$ cat config.mk
export PLATFORM = asap7
export DESIGN_NAME = setpoint_encoder_flat
export DESIGN_NICKNAME = d
export VERILOG_FILES = /design/src/rtl/setpoint_encoder_if.sv /design/src/rtl/setpoint_encoder.sv /design/src/flat_wrapper.sv
export SDC_FILE = /design/constraint.sdc
export NUM_CORES = 1
export LEC_CHECK = 0
export ABC_AREA = 1
export BUFFER_PORTS_ARGS = -buffer_cell BUFx4_ASAP7_75t_R
export CORE_ASPECT_RATIO = 2
export CORE_MARGIN = 2
export CORE_UTILIZATION = 53
export CORNER = BC
export DETAILED_ROUTE_END_ITERATION = 7
export PLACE_DENSITY = 0.79
export SYNTH_ARGS = -nofsm -noshare
export SYNTH_HDL_FRONTEND = slang
export SYNTH_SLANG_ARGS = --single-unit
$ cat constraint.sdc
# times in ps, capacitances in fF
create_clock -name clk -period 220 [get_ports clk]
set_input_delay 0 -clock clk [delete_from_list [all_inputs] [get_ports clk]]
set_output_delay 0 -clock clk [all_outputs]
set_load 0.5 [all_outputs]
$ cat src/rtl/setpoint_encoder_if.sv
// Setpoint control/status bundle between the button/keypad front end and the encoder.
// The master drives the adjust requests; the slave (encoder) returns setpoint, code and status.
interface setpoint_encoder_if;
  logic       up;
  logic       down;
  logic       load;
  logic [7:0] load_bcd;
  logic [7:0] set_bcd;
  logic [7:0] code;
  logic       valid;
  logic       err;

  modport master (
    output up, down, load, load_bcd,
    input  set_bcd, code, valid, err
  );

  modport slave (
    input  up, down, load, load_bcd,
    output set_bcd, code, valid, err
  );
endinterface

$ cat src/rtl/setpoint_encoder.sv
// Two-digit BCD setpoint register with a sequential BCD-to-ADC-code converter:
// code = OFFSET + 10*tens + ones, built by repeated addition of 10 once per tens digit.
module setpoint_encoder #(
  parameter logic [7:0] OFFSET      = 8'h38,
  parameter logic [7:0] DEFAULT_SET = 8'h23
) (
  input  logic               clk,
  input  logic               rst,
  setpoint_encoder_if.slave  sp_if
);

  typedef enum logic {IDLE, CALC} state_t;

  localparam logic [7:0] DEFAULT_CODE =
    OFFSET + 8'd10 * {4'd0, DEFAULT_SET[7:4]} + {4'd0, DEFAULT_SET[3:0]};

  state_t     state_q;
  logic [7:0] set_q, set_d;
  logic [7:0] code_q;
  logic [7:0] acc_q;
  logic [3:0] cnt_q;
  logic       valid_q;
  logic       err_q, err_d;
  logic       change_d;

  logic [3:0] tens, ones;
  logic       load_ok;

  assign tens    = set_q[7:4];
  assign ones    = set_q[3:0];
  assign load_ok = (sp_if.load_bcd[7:4] <= 4'd9) && (sp_if.load_bcd[3:0] <= 4'd9);

  // NOTE: every output of this block gets a default first so no path can infer a latch.
  always_comb begin
    set_d    = set_q;
    change_d = 1'b0;
    err_d    = 1'b0;
    if (sp_if.load) begin
      if (load_ok) begin
        set_d    = sp_if.load_bcd;
        change_d = 1'b1;
      end else begin
        err_d = 1'b1;
      end
    end else if (sp_if.up && !sp_if.down) begin
      if (set_q != 8'h99) begin
        change_d = 1'b1;
        set_d    = (ones == 4'd9) ? {tens + 4'd1, 4'd0} : {tens, ones + 4'd1};
      end
    end else if (sp_if.down && !sp_if.up) begin
      if (set_q != 8'h00) begin
        change_d = 1'b1;
        set_d    = (ones == 4'd0) ? {tens - 4'd1, 4'd9} : {tens, ones - 4'd1};
      end
    end
  end

  // NOTE: all state here uses non-blocking assignments so every register samples pre-edge values.
  always_ff @(posedge clk or posedge rst) begin
    if (rst) begin
      state_q <= IDLE;
      set_q   <= DEFAULT_SET;
      code_q  <= DEFAULT_CODE;
      acc_q   <= DEFAULT_CODE;
      cnt_q   <= 4'd0;
      valid_q <= 1'b1;
      err_q   <= 1'b0;
    end else begin
      set_q <= set_d;
      err_q <= err_d;
      // A fresh change preempts any calculation in flight, so a stale sum never reaches code.
      if (change_d) begin
        acc_q   <= OFFSET + {4'd0, set_d[3:0]};
        cnt_q   <= set_d[7:4];
        valid_q <= 1'b0;
        state_q <= CALC;
      end else begin
        case (state_q)
          CALC: begin
            if (cnt_q == 4'd0) begin
              code_q  <= acc_q;
              valid_q <= 1'b1;
              state_q <= IDLE;
            end else begin
              acc_q <= acc_q + 8'd10;
              cnt_q <= cnt_q - 4'd1;
            end
          end
          default: state_q <= IDLE;
        endcase
      end
    end
  end

  assign sp_if.set_bcd = set_q;
  assign sp_if.code    = code_q;
  assign sp_if.valid   = valid_q;
  assign sp_if.err     = err_q;

endmodule

$ cat src/flat_wrapper.sv
// flat-port wrapper written by rule: the top's interface ports become plain ports
module setpoint_encoder_flat 
#(
  parameter logic [7:0] OFFSET      = 8'h38,
  parameter logic [7:0] DEFAULT_SET = 8'h23
)
  (clk, rst, sp_if_up, sp_if_down, sp_if_load, sp_if_load_bcd, sp_if_set_bcd, sp_if_code, sp_if_valid, sp_if_err);
  setpoint_encoder_if sp_if_i ();
  input  logic clk;
  input  logic rst;
  input wire logic [$bits(sp_if_i.up)-1:0] sp_if_up;
  input wire logic [$bits(sp_if_i.down)-1:0] sp_if_down;
  input wire logic [$bits(sp_if_i.load)-1:0] sp_if_load;
  input wire logic [$bits(sp_if_i.load_bcd)-1:0] sp_if_load_bcd;
  output wire logic [$bits(sp_if_i.set_bcd)-1:0] sp_if_set_bcd;
  output wire logic [$bits(sp_if_i.code)-1:0] sp_if_code;
  output wire logic [$bits(sp_if_i.valid)-1:0] sp_if_valid;
  output wire logic [$bits(sp_if_i.err)-1:0] sp_if_err;
  assign sp_if_i.up = sp_if_up;
  assign sp_if_i.down = sp_if_down;
  assign sp_if_i.load = sp_if_load;
  assign sp_if_i.load_bcd = sp_if_load_bcd;
  assign sp_if_set_bcd = sp_if_i.set_bcd;
  assign sp_if_code = sp_if_i.code;
  assign sp_if_valid = sp_if_i.valid;
  assign sp_if_err = sp_if_i.err;
  setpoint_encoder #(.OFFSET(OFFSET), .DEFAULT_SET(DEFAULT_SET)) u_core (.clk(clk), .rst(rst), .sp_if(sp_if_i));
endmodule
==> flow_summary.json, run 1 <==
{
  "status": "completed",
  "clock_path_buffers": 2,
  "grt_pass1_vias": 2520,
  "critPathLaunchType": "flop",
  "top_usage_layer": "M3",
  "holdCritPathClass": "input pin to flop",
  "core_area_um2": 61.6,
  "cap_violations": 0,
  "rsz0062_at_grt": "true",
  "path_buf_inv": 5,
  "synth_top_area_share_pct": 34.8,
  "place_congestion": 0.562,
  "ys_warn_count": 1,
  "layout_common_cells": "BUFx4, INVx1, NOR2x1, DFFASRHQNx1, TIEHIx1",
  "vias": 2647,
  "reg2reg_slack_ps": 5,
  "preCtsSetupSlack_ps": -15.5,
  "syn_area_per_cell_um2": 0.126,
  "grt_overflow": 0,
  "crit_chain": "BUFx6f > BUFx6f > NAND2x2 > BUFx3 > INVx1 > NAND2x1 > NAND2x1 > AOI21x1 > OAI21x1 > NOR2x2 > INVx2 > AOI21x1",
  "m3_usage_pct": 15.4,
  "io_pins": 31,
  "areaGrowthSynthToFinish_pct": 35.1,
  "cp_max_fo": 5,
  "fin_nets": 392,
  "die_x_um": 9.65,
  "syn_area_um2": 33.8,
  "final.period_utilization_pct": 97.7,
  "power.density_nw_per_um2": 27800,
  "dieArea_um2": 148,
  "grt_pass1_wl_mm": 1.19,
  "drt.antenna.violating_nets": 0,
  "dpl.cell_count": 420,
  "yosysSeqAreaShare_pct": 34.8,
  "finalCriticalPeriod_ps": 215,
  "grt_use_m4_pct": 1.66,
  "wire_per_inst_um": 1.62,
  "syn_inst": 269,
  "synth_xor_area_share_pct": 4.74,
  "drt-total-wl_um": 747,
  "hold_viol_final": 0,
  "tightestPinTransition_ps": 86.5,
  "cts_tree": "built",
  "clock-root-buffer": "BUFx4",
  "synth_simple_gate_area_share_pct": 23.8,
  "clk_pin_slew_ps": 15,
  "path_delay_family": "buffers and inverters",
  "ys_types": 29,
  "drc_errors": 0,
  "hold_ws_ps": 2.60,
  "grt_usage_pct": 6.34,
  "worstPathArrival_ps": 242,
  "nFillCells": 365,
  "synth_compound_area_share_pct": 26.6,
  "wl_m2_um": 213,
  "route.m3.wl_um": 455,
  "setup.worst_path.end_class": "flop",
  "portBuffers": 30,
  "drt_iter0_drc": 22,
  "start_util_pct": 54.9,
  "clock_skew_ps": 2.21,
  "synth_comb_area_leader": "compound AO/OA/AOI/OAI gates",
  "slew_headroom_pct": 73.0,
  "route.m4.wl_um": 46,
  "fin_cells": 461,
  "synth_fa_ha_area_share_pct": 0,
  "die_h_um": 15.3,
  "ys_seq_elements": 31,
  "yosys-top-cells-area": "DFFASRHQNx1, NOR2x1, AO21x1",
  "slowest_stage": "DFFASRHQNx1",
  "cts_buffers": 5,
  "drive_above_1_share_pct": 39.6,
  "avgViaCountPerCell": 5.74,
  "h-tree-depth": 2,
  "clock-sinks": 31,
  "synth_top_area_cell": "DFFASRHQNx1",
  "fin_ws_ps": 5.04,
  "max_stage_delay_ps": 43,
  "power_leakage_nw": 24.4,
  "clk_latency_ps": 41,
  "worst_ep_required_time_ps": 247,
  "peakVddDrop_mv": 15.7,
  "n_antenna_cell": 0,
  "worstSetupPathType": "flop to flop",
  "final_common_cell": "BUFx4",
  "gr-usage-m2_pct": 10.4,
  "dp_hpwl_um": 581,
  "max_clock_freq_ghz": 4.65,
  "setup_viol": 0,
  "grt_max_degree": 21,
  "drt_first_pass_iters": 2,
  "std_cell_rows": 41,
  "tns_ps": 0,
  "drv_slew": 0
}
-- registers in the layout, summed over array words and instances (netlist names) --
name and cells:
u_core.acc_q 8, u_core.sp_if.code 8, u_core.sp_if.valid 1, u_core.state_q 1, u_core.cnt_q 4, u_core.sp_if.err 1, u_core.sp_if.set_bcd 8
-- cell families after synthesis --
kind of cell	Yosys count
AOI/OAI and AO/OA	85
xor gates and xnor gates	10
buffers and inverters	57
DFF	31
other	1
and+or+nand+nor	85
-- synthesized netlist by cell type (all sizes together) --
cell	number
BUF	12
XOR2	7
OAI21	18
XNOR2	3
INV	45
AOI22	2
OA21	15
AND2	8
TIEHI	1
AND3	2
OR2	1
AOI21	18
DFFASRHQN	31
AO21	29
OA211	1
NAND3	1
OR3	1
AOI211	1
NOR2	37
NAND2	31
OAI22	1
OR4	4
-- metrics by stage --
step / area (um^2) / util (%) / total power, W
floorplan: 35.3 / - / 0.000906
global placement: 41.6 / 67.5 / 0.00104
detailed placement: 41.6 / 67.5 / 0.00105
CTS: 44.4 / 72.2 / 0.00125
global route: 45.7 / 74.2 / 0.00132
finish: 45.7 / 74.2 / 0.00127
-- path summary, 6_finish.rpt --
check | cells after the start | start | end
hold / removal | 5 | sp_if_load_bcd[0] | u_core.sp_if.set_bcd[0]
min in group asynchronous | 4 | rst | u_core.sp_if.code[4]
hold reg to reg | 2 | u_core.sp_if.code[1] | u_core.sp_if.code[1]
setup / recovery | 12 | u_core.sp_if.set_bcd[1] | u_core.acc_q[3]
max in group asynchronous | 5 | rst | u_core.sp_if.set_bcd[5]
setup reg to reg | 12 | u_core.sp_if.set_bcd[1] | u_core.acc_q[3]
-- worst min-delay path: stages --
cell and delay, ps:
BUFx2 11, BUFx4 17, BUFx2 13, AOI21x1 7
AOI21x1 7
-- final cells by class --
| type | count | area [um^2] | area share, % |
|---|---|---|---|
| Clock buffer | 7 | 0.919 | 2.01 |
| Sequential cell | 31 | 11.8 | 25.7 |
| Tap cell | 82 | 2.39 | 5.24 |
| Timing Repair Buffer | 84 | 8.08 | 17.7 |
| Multi-Input combinational cell | 181 | 19.0 | 41.5 |
| Tie cell | 31 | 1.36 | 2.97 |
| Inverter | 45 | 2.22 | 4.85 |
-- routing by layer --
| metal | vias to the layer above | share of wire [%] |
|---|---|---|
| M1 | 1039 | - |
| M2 | 1471 | 29 |
| M3 | 109 | 61 |
| M4 | 28 | 6.2 |
| M5 | 0 | 4.1 |
| M6 | 0 | 0 |
| M7 | - | 0 |
-- report_power, final --
group / leakage (nW) / switching (W) / internal [W]
clock: 0.761 / 0.0000717 / 0.000105
combinational: 20.0 / 0.000324 / 0.000386
sequential: 3.63 / 0.0000687 / 0.000315
total: 24.4 / 0.000465 / 0.000806
-- repair_timing --
| item | CTS | global route |
|---|---|---|
| pin swaps | 4 | 10 |
| resized for setup | 0 | 4 |
| endpoints found under the setup margin | 16 | 8 |
| hold buffers | 16 | 0 |
| setup buffers | 6 | 11 |
| hold endpoints to repair | 21 | 0 |
| gates cloned | 1 | 0 |
(Power assumes the default switching activity.)
==> run 2, diff against run 1 <==
--- a/config.mk
+++ b/config.mk
@@ -8,7 +8,6 @@
 export ABC_AREA = 1
 export BUFFER_PORTS_ARGS = -buffer_cell BUFx4_ASAP7_75t_R
 export CORE_ASPECT_RATIO = 2
-export CORE_MARGIN = 2
 export CORE_UTILIZATION = 53
 export CORNER = BC
 export DETAILED_ROUTE_END_ITERATION = 7
==> run 2 against run 1 <==
  * Sequential cell count is the same
  * Combinational power down 3.5%
  * Via count decreased by 2.9%
  * Clock power grew 25%
==> flow_summary.json, run 2 (same netlist as run 1, synthesis figures left out) <==
{
  "place_congestion": 0.550,
  "placed_area_um2": 41.4,
  "wire_per_inst_um": 1.51,
  "p_int_w": 0.000831,
  "critPathLaunchType": "flop",
  "n_antenna_cell": 0,
  "final.period_utilization_pct": 98.3,
  "hold_viol_final": 0,
  "power.density_nw_per_um2": 28500,
  "clock-sinks": 31,
  "drv_slew": 0,
  "drt.antenna.violating_nets": 0,
  "cap_violations": 0,
  "start_util_pct": 54.4,
  "cts_buffers": 5,
  "finalCriticalPeriod_ps": 216,
  "seqPwrFrac_pct": 29.8,
  "drt_iter0_drc": 54,
  "worstPathArrival_ps": 243,
  "final_common_cell": "BUFx4",
  "worst_ep_required_time_ps": 247,
  "dpl.cell_count": 419,
  "nFillCells": 333,
  "h-tree-depth": 2,
  "die_x_um": 7.65,
  "core_area_um2": 62.2,
  "design_area_um2": 45.4,
  "tightestPinTransition_ps": 87.0,
  "holdCritPathClass": "input pin to flop",
  "grt_pass1_wl_mm": 1.11,
  "clock-root-buffer": "BUFx4",
  "p_switching_w": 0.000461,
  "grt_overflow": 0,
  "cts_tree": "built",
  "clk_pin_slew_ps": 16,
  "register_area_um2": 11.8,
  "route.m4.wl_um": 43,
  "dp_hpwl_um": 556,
  "io_pins": 31,
  "die_h_um": 13.3,
  "drt-total-wl_um": 693,
  "multi_input_area_um2": 18.9,
  "status": "completed",
  "wl_m2_um": 201,
  "tns_ps": 0,
  "clk_latency_ps": 41,
  "portBuffers": 30,
  "setup.worst_path.end_class": "flop",
  "slew_headroom_pct": 72.8,
  "top_layer_used": "M5",
  "switching_share_pct": 35.7,
  "layout_common_cells": "BUFx4, INVx1, NOR2x1, DFFASRHQNx1, TIEHIx1",
  "route.m3.wl_um": 427,
  "cp_max_fo": 6,
  "grt_pass1_vias": 2450,
  "std_cell_rows": 41,
  "fin_cells": 459,
  "clkPwrFrac_pct": 17.2,
  "drt_first_pass_iters": 2,
  "max_clock_freq_ghz": 4.63,
  "comb_power_share_pct": 53.0,
  "fin_nets": 389,
  "grt_usage_pct": 8.61,
  "drc_errors": 0,
  "clock_path_buffers": 2,
  "areaGrowthSynthToFinish_pct": 34.2,
  "drive_above_1_share_pct": 39.0,
  "power_leakage_nw": 24.0,
  "peakVddDrop_mv": 16.5,
  "avgViaCountPerCell": 5.60,
  "clock_skew_ps": 2.56,
  "fin_util_pct": 73.0,
  "worstSetupPathType": "flop to flop",
  "dieArea_um2": 102,
  "vias": 2570,
  "grt_max_degree": 21,
  "setup_viol": 0
}
==> run 2: changes by cell type in the layout (fill, tap and decap cells not counted) <==
cell / change
INVx2: +1
BUFx6f: -4
BUFx12: +2
INVx3: -1
BUFx8: -1
BUFx4f: +1
NAND2x1: +1
BUFx3: -2
NAND2x2: -1
BUFx2: +2
==> run 2: layer usage <==
metal	global-route usage [%]	up-vias
M1	-	1034
M2	14.1	1403
M3	22.1	113
M4	1.67	20
M5	2.92	0
M6	0	0
M7	0	-
==> run 2: critical path: stages, from the launching register on <==
cell and delay [ps]:
DFFASRHQNx1 59, NAND2x2 21, NOR2x2 13, AOI21x1 12
NOR2x1 11, AOI21x1 11, BUFx6f 17, BUFx4f 17
AOI21x1 10, AO21x1 20, NOR2x1 7
==> run 2: repair_timing <==
action                                  CTS  global route
endpoints found under the setup margin   14            10
pin swaps                                 4             7
gates resized for setup                   0             3
endpoints found under the hold margin    21             0
hold buffers                             18             0
setup buffers                             4             9
cloned                                    1             0
==> run 2: worst paths after layout <==
check	from	end	slack, ps	cells after the start
max	u_core.sp_if.set_bcd[3]	u_core.acc_q[6]	4	10
max in group asynchronous	rst	u_core.sp_if.set_bcd[5]	147	5
min in group asynchronous	rst	u_core.sp_if.code[4]	5	4
min reg2reg	u_core.sp_if.code[0]	u_core.sp_if.code[0]	48	2
min	sp_if_load_bcd[0]	u_core.sp_if.set_bcd[0]	2	5
max reg2reg	u_core.sp_if.set_bcd[3]	u_core.acc_q[6]	4	10
==> run 2: per-stage QoR <==
step | hold WS [ps] | total power, W | setup slack [ps]
after floorplan | 2.91 | 0.000906 | -5.03
after global routing | 1.90 | 0.00133 | -0.359
after CTS | 1.76 | 0.00128 | 0.00730
after detailed placement | 22.8 | 0.00104 | -10.2
after global placement | 22.7 | 0.00103 | -4.76
final | 2.46 | 0.00129 | 3.80
==> run 2: layout make-up <==
| type | instances | share of cell area, % |
|---|---|---|
| inverter | 45 | 4.85 |
| sequential | 31 | 25.9 |
| clock buffer | 8 | 2.67 |
| tie | 31 | 2.99 |
| multi-input combinational | 181 | 41.6 |
| timing repair buffer | 81 | 16.7 |
| tap | 82 | 5.27 |
==> run 2: power by group through the flow <==
| stage | clock network (W) | logic (W) | registers (W) |
|---|---|---|---|
| 2_1_floorplan | 0 | 0.000534 | 0.000373 |
| 3_3_place_gp | 0 | 0.000640 | 0.000395 |
| 3_5_place_dp | 0 | 0.000644 | 0.000396 |
| 4_1_cts | 0.000223 | 0.000675 | 0.000387 |
| 5_1_grt | 0.000230 | 0.000711 | 0.000391 |
| 6_report | 0.000222 | 0.000685 | 0.000386 |
==> run 3, diff against run 2 <==
--- a/config.mk
+++ b/config.mk
@@ -12,6 +12,7 @@
 export CORNER = BC
 export DETAILED_ROUTE_END_ITERATION = 7
 export PLACE_DENSITY = 0.79
+export REMOVE_ABC_BUFFERS = 1
 export SYNTH_ARGS = -nofsm -noshare
 export SYNTH_HDL_FRONTEND = slang
 export SYNTH_SLANG_ARGS = --single-unit
==> run 3 against run 2 <==
  * The run now ends with negative hold slack unresolved
  * Critical path depth increased by 1
  * Maximum frequency increased by 0.13%
  * Routed wire length increased by 0.72%
==> flow_summary.json, run 3 (same netlist as run 1, synthesis figures left out) <==
{
  "dieArea_um2": 102,
  "grt_pass1_wl_mm": 1.16,
  "slowest_stage": "DFFASRHQNx1",
  "nFillCells": 336,
  "grt_overflow": 0,
  "drt.antenna.violating_nets": 0,
  "place_congestion": 0.535,
  "cts_buffers": 5,
  "crit_chain": "BUFx3 > NAND2x2 > NOR2x1 > AOI21x1 > NOR2x1 > AOI21x1 > BUFx6f > BUFx3 > AOI21x1 > AO21x1 > NOR2x1",
  "reg2reg_slack_ps": 4,
  "worstPathArrival_ps": 243,
  "drt-total-wl_um": 698,
  "fin_nets": 398,
  "register_area_um2": 11.8,
  "power.density_nw_per_um2": 27700,
  "vias": 2582,
  "drv_slew": 0,
  "clk_latency_ps": 41,
  "grt_usage_pct": 8.90,
  "grt_max_degree": 32,
  "status": "finished with violations",
  "holdCritPathClass": "input pin to asynchronous set/reset pin",
  "final.period_utilization_pct": 98.1,
  "clock_path_buffers": 2,
  "die_x_um": 7.65,
  "die_h_um": 13.3,
  "gr-usage-m2_pct": 14.9,
  "cp_max_fo": 6,
  "areaGrowthSynthToFinish_pct": 34.8,
  "worstSetupPathType": "flop to flop",
  "core_area_um2": 62.2,
  "p_total_w": 0.00126,
  "avgViaCountPerCell": 5.52,
  "dpl.cell_count": 432,
  "portBuffers": 30,
  "r2r-start": "u_core.sp_if.set_bcd[0]",
  "setup_viol": 0,
  "setup.worst_path.end_class": "flop",
  "critPathLaunchType": "flop",
  "peakVddDrop_mv": 18.1,
  "grt_pass1_vias": 2525,
  "wire_per_inst_um": 1.49,
  "preCtsSetupSlack_ps": -2.50,
  "dp_hpwl_um": 552,
  "layout_common_cells": "BUFx3, BUFx4, NOR2x1, INVx1",
  "start_util_pct": 54.4,
  "worst-r2r-cell-count": 11,
  "clk_pin_slew_ps": 15,
  "worstReg2RegEnd": "u_core.acc_q[6]",
  "worst_ep_required_time_ps": 247,
  "violations": "negative hold slack",
  "power_leakage_nw": 24.1,
  "io_pins": 31,
  "top_usage_layer": "M3",
  "cts_tree": "built",
  "slew_headroom_pct": 72.6,
  "drc_errors": 0,
  "drive_above_1_share_pct": 40.2,
  "h-tree-depth": 2,
  "max_stage_delay_ps": 50,
  "path_buf_inv": 3,
  "multi_input_area_um2": 18.6,
  "max_clock_freq_ghz": 4.63,
  "clock_skew_ps": 2.22,
  "grt_use_m4_pct": 1.46,
  "hold_viol_final": 1,
  "fin_ws_ps": 4.08,
  "fin_cells": 468,
  "cap_violations": 0,
  "n_antenna_cell": 0,
  "clock-sinks": 31,
  "clock-root-buffer": "BUFx4",
  "finalCriticalPeriod_ps": 216,
  "tns_ps": 0,
  "std_cell_rows": 41,
  "final_common_cell": "BUFx3",
  "hold_ws_ps": -0.0356,
  "m3_usage_pct": 22.5,
  "drt_iter0_drc": 35,
  "tightestPinTransition_ps": 87.5,
  "drt_first_pass_iters": 3,
  "path_delay_family": "compound AO/OA/AOI/OAI gates"
}
==> run 3: how the worst max path moves through the flow <==
| stage | to | from | depth (start not counted) |
|---|---|---|---|
| 5_1_grt | u_core.sp_if.code[7] | u_core.sp_if.set_bcd[0] | 11 |
| 6_report | u_core.acc_q[6] | u_core.sp_if.set_bcd[0] | 11 |
| 2_1_floorplan | u_core.sp_if.code[1] | u_core.sp_if.set_bcd[0] | 9 |
| 3_5_place_dp | u_core.cnt_q[2] | u_core.sp_if.set_bcd[1] | 12 |
| 3_3_place_gp | u_core.cnt_q[3] | u_core.sp_if.set_bcd[1] | 12 |
| 4_1_cts | u_core.acc_q[3] | u_core.cnt_q[0] | 7 |
==> run 3: stage by stage <==
step | area [um^2] | utilization [%]
5_1_grt | 45.6 | 73.3
2_1_floorplan | 33.9 | -
3_3_place_gp | 42.3 | 68.1
6_report | 45.6 | 73.3
4_1_cts | 45.2 | 72.7
3_5_place_dp | 42.3 | 68.1
==> run 3: final cells by class <==
type                       count  area share [%]
timing repair buffer          91            18.0
inverter                      45            4.86
tap                           82            5.25
tie                           31            2.98
clock buffer                   7            2.02
clock inverter                 1           0.160
sequential                    31            25.8
multi-input combinational    180            40.9
==> run 3: per-layer routing <==
| metal | wire length [um] | part of all wire (%) |
|---|---|---|
| M4 | 38 | 5.4 |
| M3 | 437 | 63 |
| M2 | 191 | 27 |
| M6 | 0 | 0 |
| M5 | 30 | 4.3 |
| M7 | 0 | 0 |
==> run 3: worst min-delay path, cell delays in order <==
cell,delay [ps]
BUFx2,10
BUFx4,17
INVx1,5
BUFx3,33
==> run 3: repair_timing <==
item,CTS,global route
pin swaps,1,3
setup buffers,4,4
gates resized for setup,0,2
setup endpoints to repair,14,9
endpoints found under the hold margin,27,0
hold buffers,20,0
==> run 3: report_power, final <==
part	total, W	switching, W	internal [W]
Sequential	0.000387	0.0000723	0.000315
Clock	0.000186	0.0000790	0.000107
Combinational	0.000691	0.000313	0.000377
Total	0.00126	0.000465	0.000799
